**src/rtl/link_pkg.sv**
```systemverilog
// Shared serial-link definitions: frame bit levels, data width and the
// state encoding used by both the transmit arbiter and the receive side.
package link_pkg;

    localparam int   DATA_BITS  = 8;
    localparam logic START_BIT  = 1'b0;
    localparam logic STOP_BIT   = 1'b1;
    localparam logic IDLE_LEVEL = 1'b1;

    localparam logic [2:0] STATE_IDLE   = 3'd0;
    localparam logic [2:0] STATE_START  = 3'd1;
    localparam logic [2:0] STATE_DATA   = 3'd2;
    localparam logic [2:0] STATE_PARITY = 3'd3;
    localparam logic [2:0] STATE_STOP   = 3'd4;

    typedef enum logic [2:0] {
        ST_IDLE   = STATE_IDLE,
        ST_START  = STATE_START,
        ST_DATA   = STATE_DATA,
        ST_PARITY = STATE_PARITY,
        ST_STOP   = STATE_STOP
    } state_t;

    // Parity bit that makes data+parity odd (odd=1) or even (odd=0).
    function automatic logic parity_bit(input logic [DATA_BITS-1:0] data,
                                        input logic odd);
        return (^data) ^ odd;
    endfunction

endpackage

```
**src/rtl/link_tx_arbiter_if.sv**
```systemverilog
// Requester-side bundle of the link transmit arbiter.
// Ports: req/req_data from requesters; grant/tx/busy/owner back from arbiter.
interface link_tx_arbiter_if #(
    parameter int N = 4
);

    logic [N-1:0]         req;
    logic [N*8-1:0]       req_data;
    logic [N-1:0]         grant;
    logic                 tx;
    logic                 busy;
    logic [$clog2(N)-1:0] owner;

    modport master (
        output req,
        output req_data,
        input  grant,
        input  tx,
        input  busy,
        input  owner
    );

    modport slave (
        input  req,
        input  req_data,
        output grant,
        output tx,
        output busy,
        output owner
    );

endinterface

```
**src/rtl/link_tx_arbiter_rr_arbiter.sv**
```systemverilog
// Combinational round-robin picker: first set req at or after pointer.
// Ports: req, pointer, enable in; one-hot grant and binary index out.
module rr_arbiter #(
    parameter int N = 4
) (
    input  logic [N-1:0]         req,
    input  logic [$clog2(N)-1:0] pointer,
    input  logic                 enable,
    output logic [N-1:0]         grant,
    output logic [$clog2(N)-1:0] index
);

    localparam int IW = $clog2(N);
    localparam int SW = IW + 1;

    logic [SW-1:0] sum;
    logic [IW-1:0] cand;
    logic          found;

    always_comb begin
        grant = '0;
        index = '0;
        found = 1'b0;
        sum   = '0;
        cand  = '0;
        for (int i = 0; i < N; i++) begin
            // pointer + i, wrapped back into 0..N-1
            sum = {1'b0, pointer} + SW'(i);
            if (sum >= SW'(N)) begin
                sum = sum - SW'(N);
            end
            cand = sum[IW-1:0];
            if (enable && !found && req[cand]) begin
                found       = 1'b1;
                grant[cand] = 1'b1;
                index       = cand;
            end
        end
    end

endmodule

```
**src/rtl/link_tx_arbiter.sv**
```systemverilog
// Round-robin arbiter sharing one serial tx line among N byte requesters.
// Ports: clk, arst (sync, active-high), bus (slave: req/req_data in,
// grant/tx/busy/owner out). Frame: start, 8 data LSB first, parity, stop.
module link_tx_arbiter
    import link_pkg::*;
#(
    parameter int N            = 4,
    parameter int CLKS_PER_BIT = 1,
    parameter int PARITY_ODD   = 1
) (
    input  logic              clk,
    input  logic              arst,
    link_tx_arbiter_if.slave  bus
);

    localparam int IW = $clog2(N);
    localparam int DW = (CLKS_PER_BIT > 1) ? $clog2(CLKS_PER_BIT) : 1;
    localparam logic [DW-1:0] DIV_LAST = DW'(CLKS_PER_BIT - 1);
    localparam logic PAR_ODD = (PARITY_ODD != 0);

    state_t          state_q, state_d;
    logic [IW-1:0]   ptr_q, ptr_d;
    logic [IW-1:0]   owner_q, owner_d;
    logic [7:0]      shreg_q, shreg_d;
    logic            par_q, par_d;
    logic [2:0]      bit_q, bit_d;
    logic [DW-1:0]   div_q, div_d;
    logic            tx_q, tx_d;

    logic [N-1:0]    win_grant;
    logic [IW-1:0]   win_idx;
    logic [7:0]      byte_sel;
    logic            arb_en;
    logic            take;
    logic            bit_done;

    // No grant while reset is applied: the capture would be discarded.
    assign arb_en   = (state_q == ST_IDLE) && !arst;
    assign take     = |win_grant;
    assign bit_done = (div_q == DIV_LAST);

    rr_arbiter #(
        .N (N)
    ) u_arb (
        .req     (bus.req),
        .pointer (ptr_q),
        .enable  (arb_en),
        .grant   (win_grant),
        .index   (win_idx)
    );

    always_comb begin
        byte_sel = '0;
        for (int i = 0; i < N; i++) begin
            if (win_grant[i]) begin
                byte_sel = byte_sel | bus.req_data[i*8 +: 8];
            end
        end
    end

    always_ff @(posedge clk) begin
        if (arst) begin
            state_q <= ST_IDLE;
            ptr_q   <= '0;
            owner_q <= '0;
            shreg_q <= '0;
            par_q   <= 1'b0;
            bit_q   <= '0;
            div_q   <= '0;
            tx_q    <= IDLE_LEVEL;
        end else begin
            state_q <= state_d;
            ptr_q   <= ptr_d;
            owner_q <= owner_d;
            shreg_q <= shreg_d;
            par_q   <= par_d;
            bit_q   <= bit_d;
            div_q   <= div_d;
            tx_q    <= tx_d;
        end
    end

    always_comb begin
        state_d = state_q;
        ptr_d   = ptr_q;
        owner_d = owner_q;
        shreg_d = shreg_q;
        par_d   = par_q;
        bit_d   = bit_q;
        div_d   = bit_done ? '0 : div_q + DW'(1);
        tx_d    = IDLE_LEVEL;

        unique case (state_q)
            ST_IDLE: begin
                div_d = '0;
                bit_d = '0;
                if (take) begin
                    state_d = ST_START;
                    shreg_d = byte_sel;
                    par_d   = parity_bit(byte_sel, PAR_ODD);
                    owner_d = win_idx;
                    if (win_idx == IW'(N - 1)) begin
                        ptr_d = '0;
                    end else begin
                        ptr_d = win_idx + IW'(1);
                    end
                end
            end
            ST_START: begin
                if (bit_done) begin
                    state_d = ST_DATA;
                end
            end
            ST_DATA: begin
                if (bit_done) begin
                    shreg_d = shreg_q >> 1;
                    // Leave on the 8th bit; counter never reaches a 9th.
                    if (bit_q == 3'(DATA_BITS - 1)) begin
                        bit_d   = '0;
                        state_d = ST_PARITY;
                    end else begin
                        bit_d = bit_q + 3'd1;
                    end
                end
            end
            ST_PARITY: begin
                if (bit_done) begin
                    state_d = ST_STOP;
                end
            end
            ST_STOP: begin
                if (bit_done) begin
                    state_d = ST_IDLE;
                end
            end
            default: begin
                state_d = ST_IDLE;
            end
        endcase

        // tx is registered, so drive the level of the state being entered.
        unique case (state_d)
            ST_IDLE:   tx_d = IDLE_LEVEL;
            ST_START:  tx_d = START_BIT;
            ST_DATA:   tx_d = shreg_d[0];
            ST_PARITY: tx_d = par_d;
            ST_STOP:   tx_d = STOP_BIT;
            default:   tx_d = IDLE_LEVEL;
        endcase
    end

    assign bus.grant = win_grant;
    assign bus.tx    = tx_q;
    assign bus.busy  = (state_q != ST_IDLE);
    assign bus.owner = owner_q;

endmodule

```
**src/flat_wrapper.sv**
```systemverilog
// flat-port wrapper written by rule: the top's interface ports become plain ports
module link_tx_arbiter_flat import link_pkg::*;
#(
    parameter int N            = 4,
    parameter int CLKS_PER_BIT = 1,
    parameter int PARITY_ODD   = 1
)
  (clk, arst, bus_req, bus_req_data, bus_grant, bus_tx, bus_busy, bus_owner);
  link_tx_arbiter_if #(.N(N)) bus_i ();
  input  logic clk;
  input  logic arst;
  input wire logic [$bits(bus_i.req)-1:0] bus_req;
  input wire logic [$bits(bus_i.req_data)-1:0] bus_req_data;
  output wire logic [$bits(bus_i.grant)-1:0] bus_grant;
  output wire logic [$bits(bus_i.tx)-1:0] bus_tx;
  output wire logic [$bits(bus_i.busy)-1:0] bus_busy;
  output wire logic [$bits(bus_i.owner)-1:0] bus_owner;
  assign bus_i.req = bus_req;
  assign bus_i.req_data = bus_req_data;
  assign bus_grant = bus_i.grant;
  assign bus_tx = bus_i.tx;
  assign bus_busy = bus_i.busy;
  assign bus_owner = bus_i.owner;
  link_tx_arbiter #(.N(N), .CLKS_PER_BIT(CLKS_PER_BIT), .PARITY_ODD(PARITY_ODD)) u_core (.clk(clk), .arst(arst), .bus(bus_i));
endmodule
```
**config.mk**
```make
export PLATFORM = ihp-sg13g2
export DESIGN_NAME = link_tx_arbiter_flat
export DESIGN_NICKNAME = d
export VERILOG_FILES = /design/src/rtl/link_pkg.sv /design/src/rtl/link_tx_arbiter_if.sv /design/src/rtl/link_tx_arbiter_rr_arbiter.sv /design/src/rtl/link_tx_arbiter.sv /design/src/flat_wrapper.sv
export SDC_FILE = /design/constraint.sdc
export NUM_CORES = 1
export LEC_CHECK = 0
export BUFFER_PORTS_ARGS = -buffer_cell sg13g2_buf_2
export CAP_MARGIN = 0
export CORE_MARGIN = 17
export CORE_UTILIZATION = 49
export CTS_BUF_LIST = sg13g2_buf_8
export DETAILED_ROUTE_END_ITERATION = 6
export PLACE_DENSITY_LB_ADDON = 0.25
export SKIP_LAST_GASP = 1
export SLEW_MARGIN = 0
export SYNTH_ARGS = -nofsm -noshare
export SYNTH_HDL_FRONTEND = slang
export SYNTH_HIERARCHICAL = 1
export SYNTH_SLANG_ARGS = --single-unit
```
**constraint.sdc**
```tcl
create_clock -name clk -period 1.71 [get_ports clk]
set_input_delay 0.0855 -clock clk [delete_from_list [all_inputs] [get_ports clk]]
set_output_delay 0.0855 -clock clk [all_outputs]
set_load 0.05 [all_outputs]
```
==> run_results.csv, run 1 <==
group,metric,value,unit
placed_design,gp_congestion,0.479,
global_routing,metal4_usage,0.00214,
clock_tree,cts_sinks,21,
worst_setup_path,worstPathRequired,1.73,ns
drt,via_count,1536,
hold_path,hold_path.startpoint,"arst",
drt,post_drt_via_cell_ratio,5.75,
global_routing,overflow,0,
sta,finalCritPeriodShare,0.979,
worst_setup_path,rr_worst_depth,13,
worst_setup_path,r2r-start,"u_core/state_q[0]",
hold_path,holdPathEnd,"u_core/bus.owner[1]",
final_layout,syn_to_final_growth,30.2,%
drt,drtPass1Iterations,4,
sta,fmax,0.597,GHz
yosys,syn_inst,178,
final_layout,fin_nets,304,
final_layout,final_core_util,0.687,
clock_tree,hold_buffers,0,
placed_design,dpl.cell_count,252,
worst_setup_path,worstPathArrival,1.69,ns
global_routing,antenna_found_initial,0,
clock_tree,cts_buffer_depth,2,
yosys,synth-compound-area-share,0.232,
drt,drc,0,
final_layout,final_cells,267,
floorplanning,fp.dieH,107,microns
worst_setup_path,critPathMaxStageDelay,0.18,ns
yosys,synth_comb_area_leader,"simple AND/OR/NAND/NOR gates",
floorplanning,core.rowCount,18,
clock_tree,cts_root_buffer,"buf_8",
yosys,yosys_most_used_dff,"dfrbpq_1",
floorplanning,die_area,0.0114,sq mm
floorplanning,core,0.00493,sq mm
sta,final_hold_viol_count,0,
worst_setup_path,cpMostUsedCell,"xnor2_1",
yosys,yosysUniqueCellTypes,28,
clock_tree,clock_latency,0.14,ns
status,status,"finished, final reports clean",
worst_setup_path,worstPathCellList,"nor3_2 -> inv_2 -> nor2_2 -> nand3_1 -> o21ai_1 -> buf_4 -> a22oi_1 -> nand2_2 -> xnor2_1 -> xnor2_1 -> xnor2_1 -> a21oi_1 -> nor2_1",
global_routing,busiest_layer,"Metal2",
yosys,mappedNetlistArea,0.00260,sq mm
placed_design,dp_hpwl,4720,microns
floorplanning,tap_cells,0,
yosys,yosysSeqAreaShare,0.396,
global_routing,grt_use_metal2,0.222,
flow_run,drv_cap,0,
power,peakVddDrop,7.99,mV
drt,drt_iter0_drc,90,
floorplanning,boundaryPins,46,
yosys,synth_xor_area_frac,0.0558,
sta,slew_viol_final,0,
sta,fin_crit,1.67,ns
worst_setup_path,start_kind,"flop",
yosys,syn_avg_cell_area,14.6,sq um
sta,drv_fanout,0,
yosys,synth-seq-cells,21,
worst_setup_path,path_class,"flop to flop",
sta,slew_headroom,0.899,
worst_setup_path,reg2reg_setup_slack,0.04,ns
sta,rsz0062_at_grt,"yes",
global_routing,grt_pass1_wl,9150,microns
yosys,yosys_warnings,5,
power,p_leak,111,nW
sta,skew,0.00263,ns
sta,setup_viol,0,
clock_tree,cts_tree,"built",
clock_tree,numCtsBuffers,5,
clock_tree,cts.reportedPaths.clkPinSlew,0.03,ns
drt,totalWireLength,5880,microns
drt,wire_per_inst,22.0,microns
hold_path,min_path_cells,3,
worst_setup_path,crit_path_end_kind,"flop",
worst_setup_path,crit_slowest_cell,"dfrbpq_1",
placed_design,portBuffers,45,
hold_path,hold_path.class,"input pin to flop",
global_routing,grt_max_degree,9,
clock_tree,h-tree-depth,2,
yosys,muxShareOfSynthArea,0,
yosys,synth-simple-area-share,0.246,
global_routing,grt_use_total,0.0741,
floorplanning,initial_core_util,0.527,
power,cellPowerDensity,615,mW/mm^2
floorplanning,fp.dieW,107,microns
global_routing,grt_pass1_vias,1463,
worst_setup_path,worstReg2RegEnd,"u_core/par_q",
drt,ant_nets,0,
sta,tightest_slew,0.253,ns
final_layout,antenna_cells,0,
global_routing,grt_util_metal3,0.0896,
final_layout,drive_above_1_share,0.251,
worst_setup_path,crit_fanout,8,
## through the flow
step | hold WS, ns | total power (W) | setup TNS [ns] | cell area [sq um] | worst slack, ns
finish | 0.266 | 0.00208 | 0 | 3390 | 0.0356
CTS | 0.255 | 0.00205 | 0 | 3320 | 0.00562
detailed placement | 0.291 | 0.00169 | -0.0135 | 3180 | -0.0135
global route | 0.267 | 0.00221 | -0.103 | 3390 | -0.103
floorplan | 0.196 | 0.00151 | -4.04 | 2780 | -0.458
global placement | 0.282 | 0.00167 | 0 | 3180 | 0.0117
## cell usage in the layout, fill, tap and decap left out
master | Yosys | layout
buf_2 | 0 | 47
buf_1 | 8 | 23
nor2_1 | 23 | 22
a22oi_1 | 21 | 21
dfrbpq_1 | 21 | 21
tiehi | 1 | 21
a21oi_1 | 17 | 17
nand2_1 | 16 | 12
a221oi_1 | 9 | 9
inv_1 | 5 | 8
xnor2_1 | 8 | 8
o21ai_1 | 7 | 7
nand3_1 | 6 | 6
buf_8 | 1 | 5
nand2b_1 | 5 | 5
nand2_2 | 0 | 4
nand3b_1 | 4 | 4
nor2b_1 | 4 | 4
nor2_2 | 2 | 3
nand4_1 | 3 | 3
nor3_1 | 4 | 3
nor3_2 | 1 | 2
inv_2 | 2 | 2
nor4_2 | 2 | 2
and2_1 | 2 | 2
xor2_1 | 2 | 2
tielo | 1 | 1
buf_4 | 0 | 1
a21o_1 | 1 | 1
a21oi_2 | 1 | 1
## worst max-delay path, delay by kind of cell, from the launching register on
| kind | cells | cell delay, ns |
|---|---|---|
| flops | 1 | 0.18 |
| compound gates | 3 | 0.34 |
| xor+xnor | 3 | 0.35 |
| simple gates | 5 | 0.45 |
| buf+inv | 2 | 0.21 |
## per-layer routing
layer / share of wire / up-vias / routed length, microns
Metal1: - / 811 / -
Metal2: 0.62 / 680 / 3630
Metal3: 0.33 / 45 / 1950
Metal4: 0.052 / 0 / 308
Metal5: 0 / - / 0
## area by class of cell
class / count / area (sq um)
flip-flops and latches: 21 / 1030
clock inverters: 3 / 16.3
fillers: 269 / 1550
inverters: 7 / 41.7
clock buffers: 5 / 118
repair buffers: 71 / 608
multi-input cells: 138 / 1410
tie cells: 22 / 160
## power by group
group          total [W]  internal, W  switching [W]
registers       0.000879     0.000830      0.0000485
logic           0.000858     0.000346       0.000512
clock network   0.000346     0.000221       0.000126
## registers in the layout (all words and copies together), names as in the netlist
register / count
u_core/bit_q: 3
u_core/bus.owner: 2
u_core/bus.tx: 1
u_core/div_q: 1
u_core/par_q: 1
u_core/ptr_q: 2
u_core/shreg_q: 8
u_core/state_q: 3
## Yosys cell counts, types with 2 or more instances
cell	n	area share
a21oi_1	17	0.059
a221oi_1	9	0.050
a22oi_1	21	0.088
and2_1	2	0.0070
buf_1	8	0.022
dfrbpq_1	21	0.40
inv_1	5	0.010
inv_2	2	0.0056
nand2_1	16	0.045
nand2b_1	5	0.017
nand3_1	6	0.021
nand3b_1	4	0.020
nand4_1	3	0.013
nor2_1	23	0.064
nor2_2	2	0.0084
nor2b_1	4	0.014
nor3_1	4	0.014
nor4_2	2	0.017
o21ai_1	7	0.024
xnor2_1	8	0.045
xor2_1	2	0.011
## cell families (layout without fill, tap and decap cells)
kind of cell,count (synthesis),after routing
flip-flops,21,21
AND/OR/NAND/NOR,72,72
buffers and inverters,17,86
other,2,22
AO/OA/AOI/OAI,56,56
XOR/XNOR,10,10
## worst max-delay path by stage
stage	start	end	slack, ns	cells past startpoint
after floorplan	u_core/state_q[2]	u_core/bus.tx	-0.46	15
after global placement	u_core/state_q[1]	u_core/par_q	0.01	13
after detailed placement	u_core/state_q[1]	u_core/par_q	-0.01	13
after CTS	u_core/state_q[1]	u_core/par_q	0.006	13
after global routing	u_core/state_q[0]	u_core/par_q	-0.10	13
final	u_core/state_q[0]	u_core/par_q	0.04	13
## repair_timing
item / in CTS / in global routing
endpoints found under the setup margin: 1 / 2
pin swaps: 2 / 15
setup buffers: 1 / 6
resized for setup: 0 / 5
(Power assumes the default switching activity.)
==> run 2, diff against run 1 <==
--- a/config.mk
+++ b/config.mk
@@ -11,7 +11,7 @@
 export CORE_UTILIZATION = 49
 export CTS_BUF_LIST = sg13g2_buf_8
 export DETAILED_ROUTE_END_ITERATION = 6
-export PLACE_DENSITY_LB_ADDON = 0.25
+export PLACE_DENSITY_LB_ADDON = 0.05
 export SKIP_LAST_GASP = 1
 export SLEW_MARGIN = 0
 export SYNTH_ARGS = -nofsm -noshare
==> run 2 against run 1 <==
Against the previous run:
- total power increased by 1.2%
- largest power group unchanged
- flip-flop and latch count unchanged
- cell count increased by 2.2%
- largest cell class unchanged
- utilization increased by 1.2 points
- combinational power increased by 2%
==> run_results.csv, run 2 (same netlist as run 1, synthesis figures left out) <==
group,metric,value,unit
worst_setup_path,reg2reg_setup_slack,0.04,ns
placed_design,preCtsSetupSlack,-0.00718,ns
hold_path,min_path_cells,2,
sta,slew_headroom,0.893,
drt,wire_per_inst,22.6,microns
floorplanning,fp.dieW,107,microns
clock_tree,numCtsBuffers,5,
power,peakVddDrop,4.09,mV
worst_setup_path,r2r-start,"u_core/state_q[2]",
sta,drv_fanout,0,
sta,fin_crit,1.67,ns
worst_setup_path,worstPathRequired,1.73,ns
final_layout,antenna_cells,0,
drt,ant_nets,0,
drt,post_drt_via_cell_ratio,6.01,
sta,final_hold_viol_count,0,
sta,slew_viol_final,0,
worst_setup_path,rr_worst_depth,13,
sta,setup_viol,0,
drt,totalWireLength,6170,microns
hold_path,holdPathEnd,"u_core/state_q[2]",
final_layout,final_cell_mix,"buf_2, buf_1, nor2_1, a22oi_1, tiehi",
final_layout,final_cells,273,
final_layout,final_core_util,0.699,
drt,drc,0,
hold_path,hold_path.startpoint,"arst",
floorplanning,core.rowCount,18,
floorplanning,boundaryPins,46,
hold_path,hold_path.class,"input pin to flop",
clock_tree,cts.reportedPaths.clkPinSlew,0.03,ns
sta,tightest_slew,0.268,ns
final_layout,layout_commonest_cell,"buf_2",
global_routing,grt_pass1_vias,1512,
worst_setup_path,path_class,"flop to flop",
sta,setup_slack,0.0449,ns
final_layout,top_regs,"u_core/shreg_q: 8 flops, u_core/bit_q: 3 flops, u_core/state_q: 3 flops",
clock_tree,cts_root_buffer,"buf_8",
status,status,"finished, final reports clean",
clock_tree,h-tree-depth,2,
placed_design,dp_hpwl,4950,microns
worst_setup_path,start_kind,"flop",
flow_run,drv_cap,0,
clock_tree,hold_buffers,0,
sta,finalCritPeriodShare,0.974,
final_layout,syn_to_final_growth,32.5,%
placed_design,gp_congestion,0.508,
placed_design,portBuffers,45,
global_routing,overflow,0,
drt,drt_iter0_drc,168,
clock_tree,cts_tree,"built",
floorplanning,initial_core_util,0.527,
global_routing,antenna_found_initial,0,
floorplanning,fp.dieH,107,microns
final_layout,drive_above_1_share,0.253,
sta,skew,0.00274,ns
floorplanning,die_area,0.0114,sq mm
final_layout,top_register,"u_core/shreg_q",
floorplanning,core,0.00493,sq mm
sta,rsz0062_at_grt,"yes",
worst_setup_path,worstPathArrival,1.69,ns
power,cellPowerDensity,611,mW/mm^2
final_layout,largest_register_ffs,8,
clock_tree,cts_buffer_depth,2,
worst_setup_path,worstReg2RegEnd,"u_core/par_q",
global_routing,grt_pass1_wl,9500,microns
drt,drtPass1Iterations,4,
power,p_leak,111,nW
floorplanning,tap_cells,0,
worst_setup_path,crit_path_end_kind,"flop",
power,finalPower,0.00211,W
worst_setup_path,crit_fanout,7,
drt,via_count,1641,
placed_design,dpl.cell_count,254,
global_routing,grt_max_degree,9,
sta,fmax,0.601,GHz
clock_tree,cts_sinks,21,
final_layout,fin_nets,310,
global_routing,grt_use_total,0.0765,
clock_tree,clock_latency,0.14,ns
-- run 2: changes by cell type in the layout (fill, tap and decap cells not counted) --
cell,previous run,this run
dfrbpq_2,0,1
nand2_1,12,15
nand2b_2,0,1
buf_8,5,6
dfrbpq_1,21,20
buf_2,47,49
nand2_2,4,1
nand2b_1,5,4
buf_1,23,26
-- run 2: metal layers --
layer / share of wire / up-vias / wire [microns] / global-route usage
Metal5: 0 / - / 0 / 0
Metal4: 0.084 / 0 / 516 / 0.00214
Metal3: 0.32 / 98 / 1980 / 0.0919
Metal2: 0.60 / 716 / 3670 / 0.230
Metal1: - / 827 / - / -
-- run 2: worst max path at each step --
stage                            startpoint            end  slack, ns
after CTS                 u_core/state_q[1]   u_core/par_q       0.04
final                     u_core/state_q[2]   u_core/par_q       0.04
after global placement    u_core/state_q[1]   u_core/par_q       0.07
after floorplan           u_core/state_q[2]  u_core/bus.tx      -0.46
after global routing      u_core/state_q[2]   u_core/par_q      -0.12
after detailed placement  u_core/state_q[1]   u_core/par_q     -0.007
-- run 2: final cells by class --
cell class / instances / area (sq um)
multi-input combinational: 138 / 1410
tie: 22 / 160
fill: 254 / 1490
clock inverter: 3 / 16.3
sequential: 21 / 1030
timing repair buffer: 77 / 671
clock buffer: 5 / 118
inverter: 7 / 41.7
-- run 2: power by group --
part | switching (W) | total [W] | internal (W)
Combinational | 0.000518 | 0.000875 | 0.000357
Sequential | 0.0000509 | 0.000881 | 0.000830
Clock | 0.000130 | 0.000350 | 0.000221
-- run 2: metrics by stage --
| step | hold slack (ns) | setup TNS (ns) | cell area, sq um |
|---|---|---|---|
| 4_1_cts | 0.130 | 0 | 3350 |
| 3_3_place_gp | 0.279 | 0 | 3210 |
| 5_1_grt | 0.139 | -0.239 | 3450 |
| 3_5_place_dp | 0.280 | -0.00718 | 3210 |
| 6_report | 0.138 | 0 | 3450 |
| 2_1_floorplan | 0.196 | -4.04 | 2780 |
-- run 2: what timing repair did --
action                                  in CTS  in global routing
endpoints found under the hold margin        0                  0
setup buffers                                0                 11
pin swaps                                    0                 12
resized for setup                            2                  6
endpoints found under the setup margin       1                  8
-- run 2: critical path, cell delays in order (launching register included) --
cell	delay [ns]
dfrbpq_2	0.18
nor3_2	0.12
inv_2	0.05
nor2_2	0.12
nand3b_1	0.11
o21ai_1	0.16
buf_2	0.16
a22oi_1	0.11
nand2_1	0.06
xnor2_1	0.11
xnor2_1	0.12
xnor2_1	0.11
a21oi_1	0.08
nor2_1	0.05
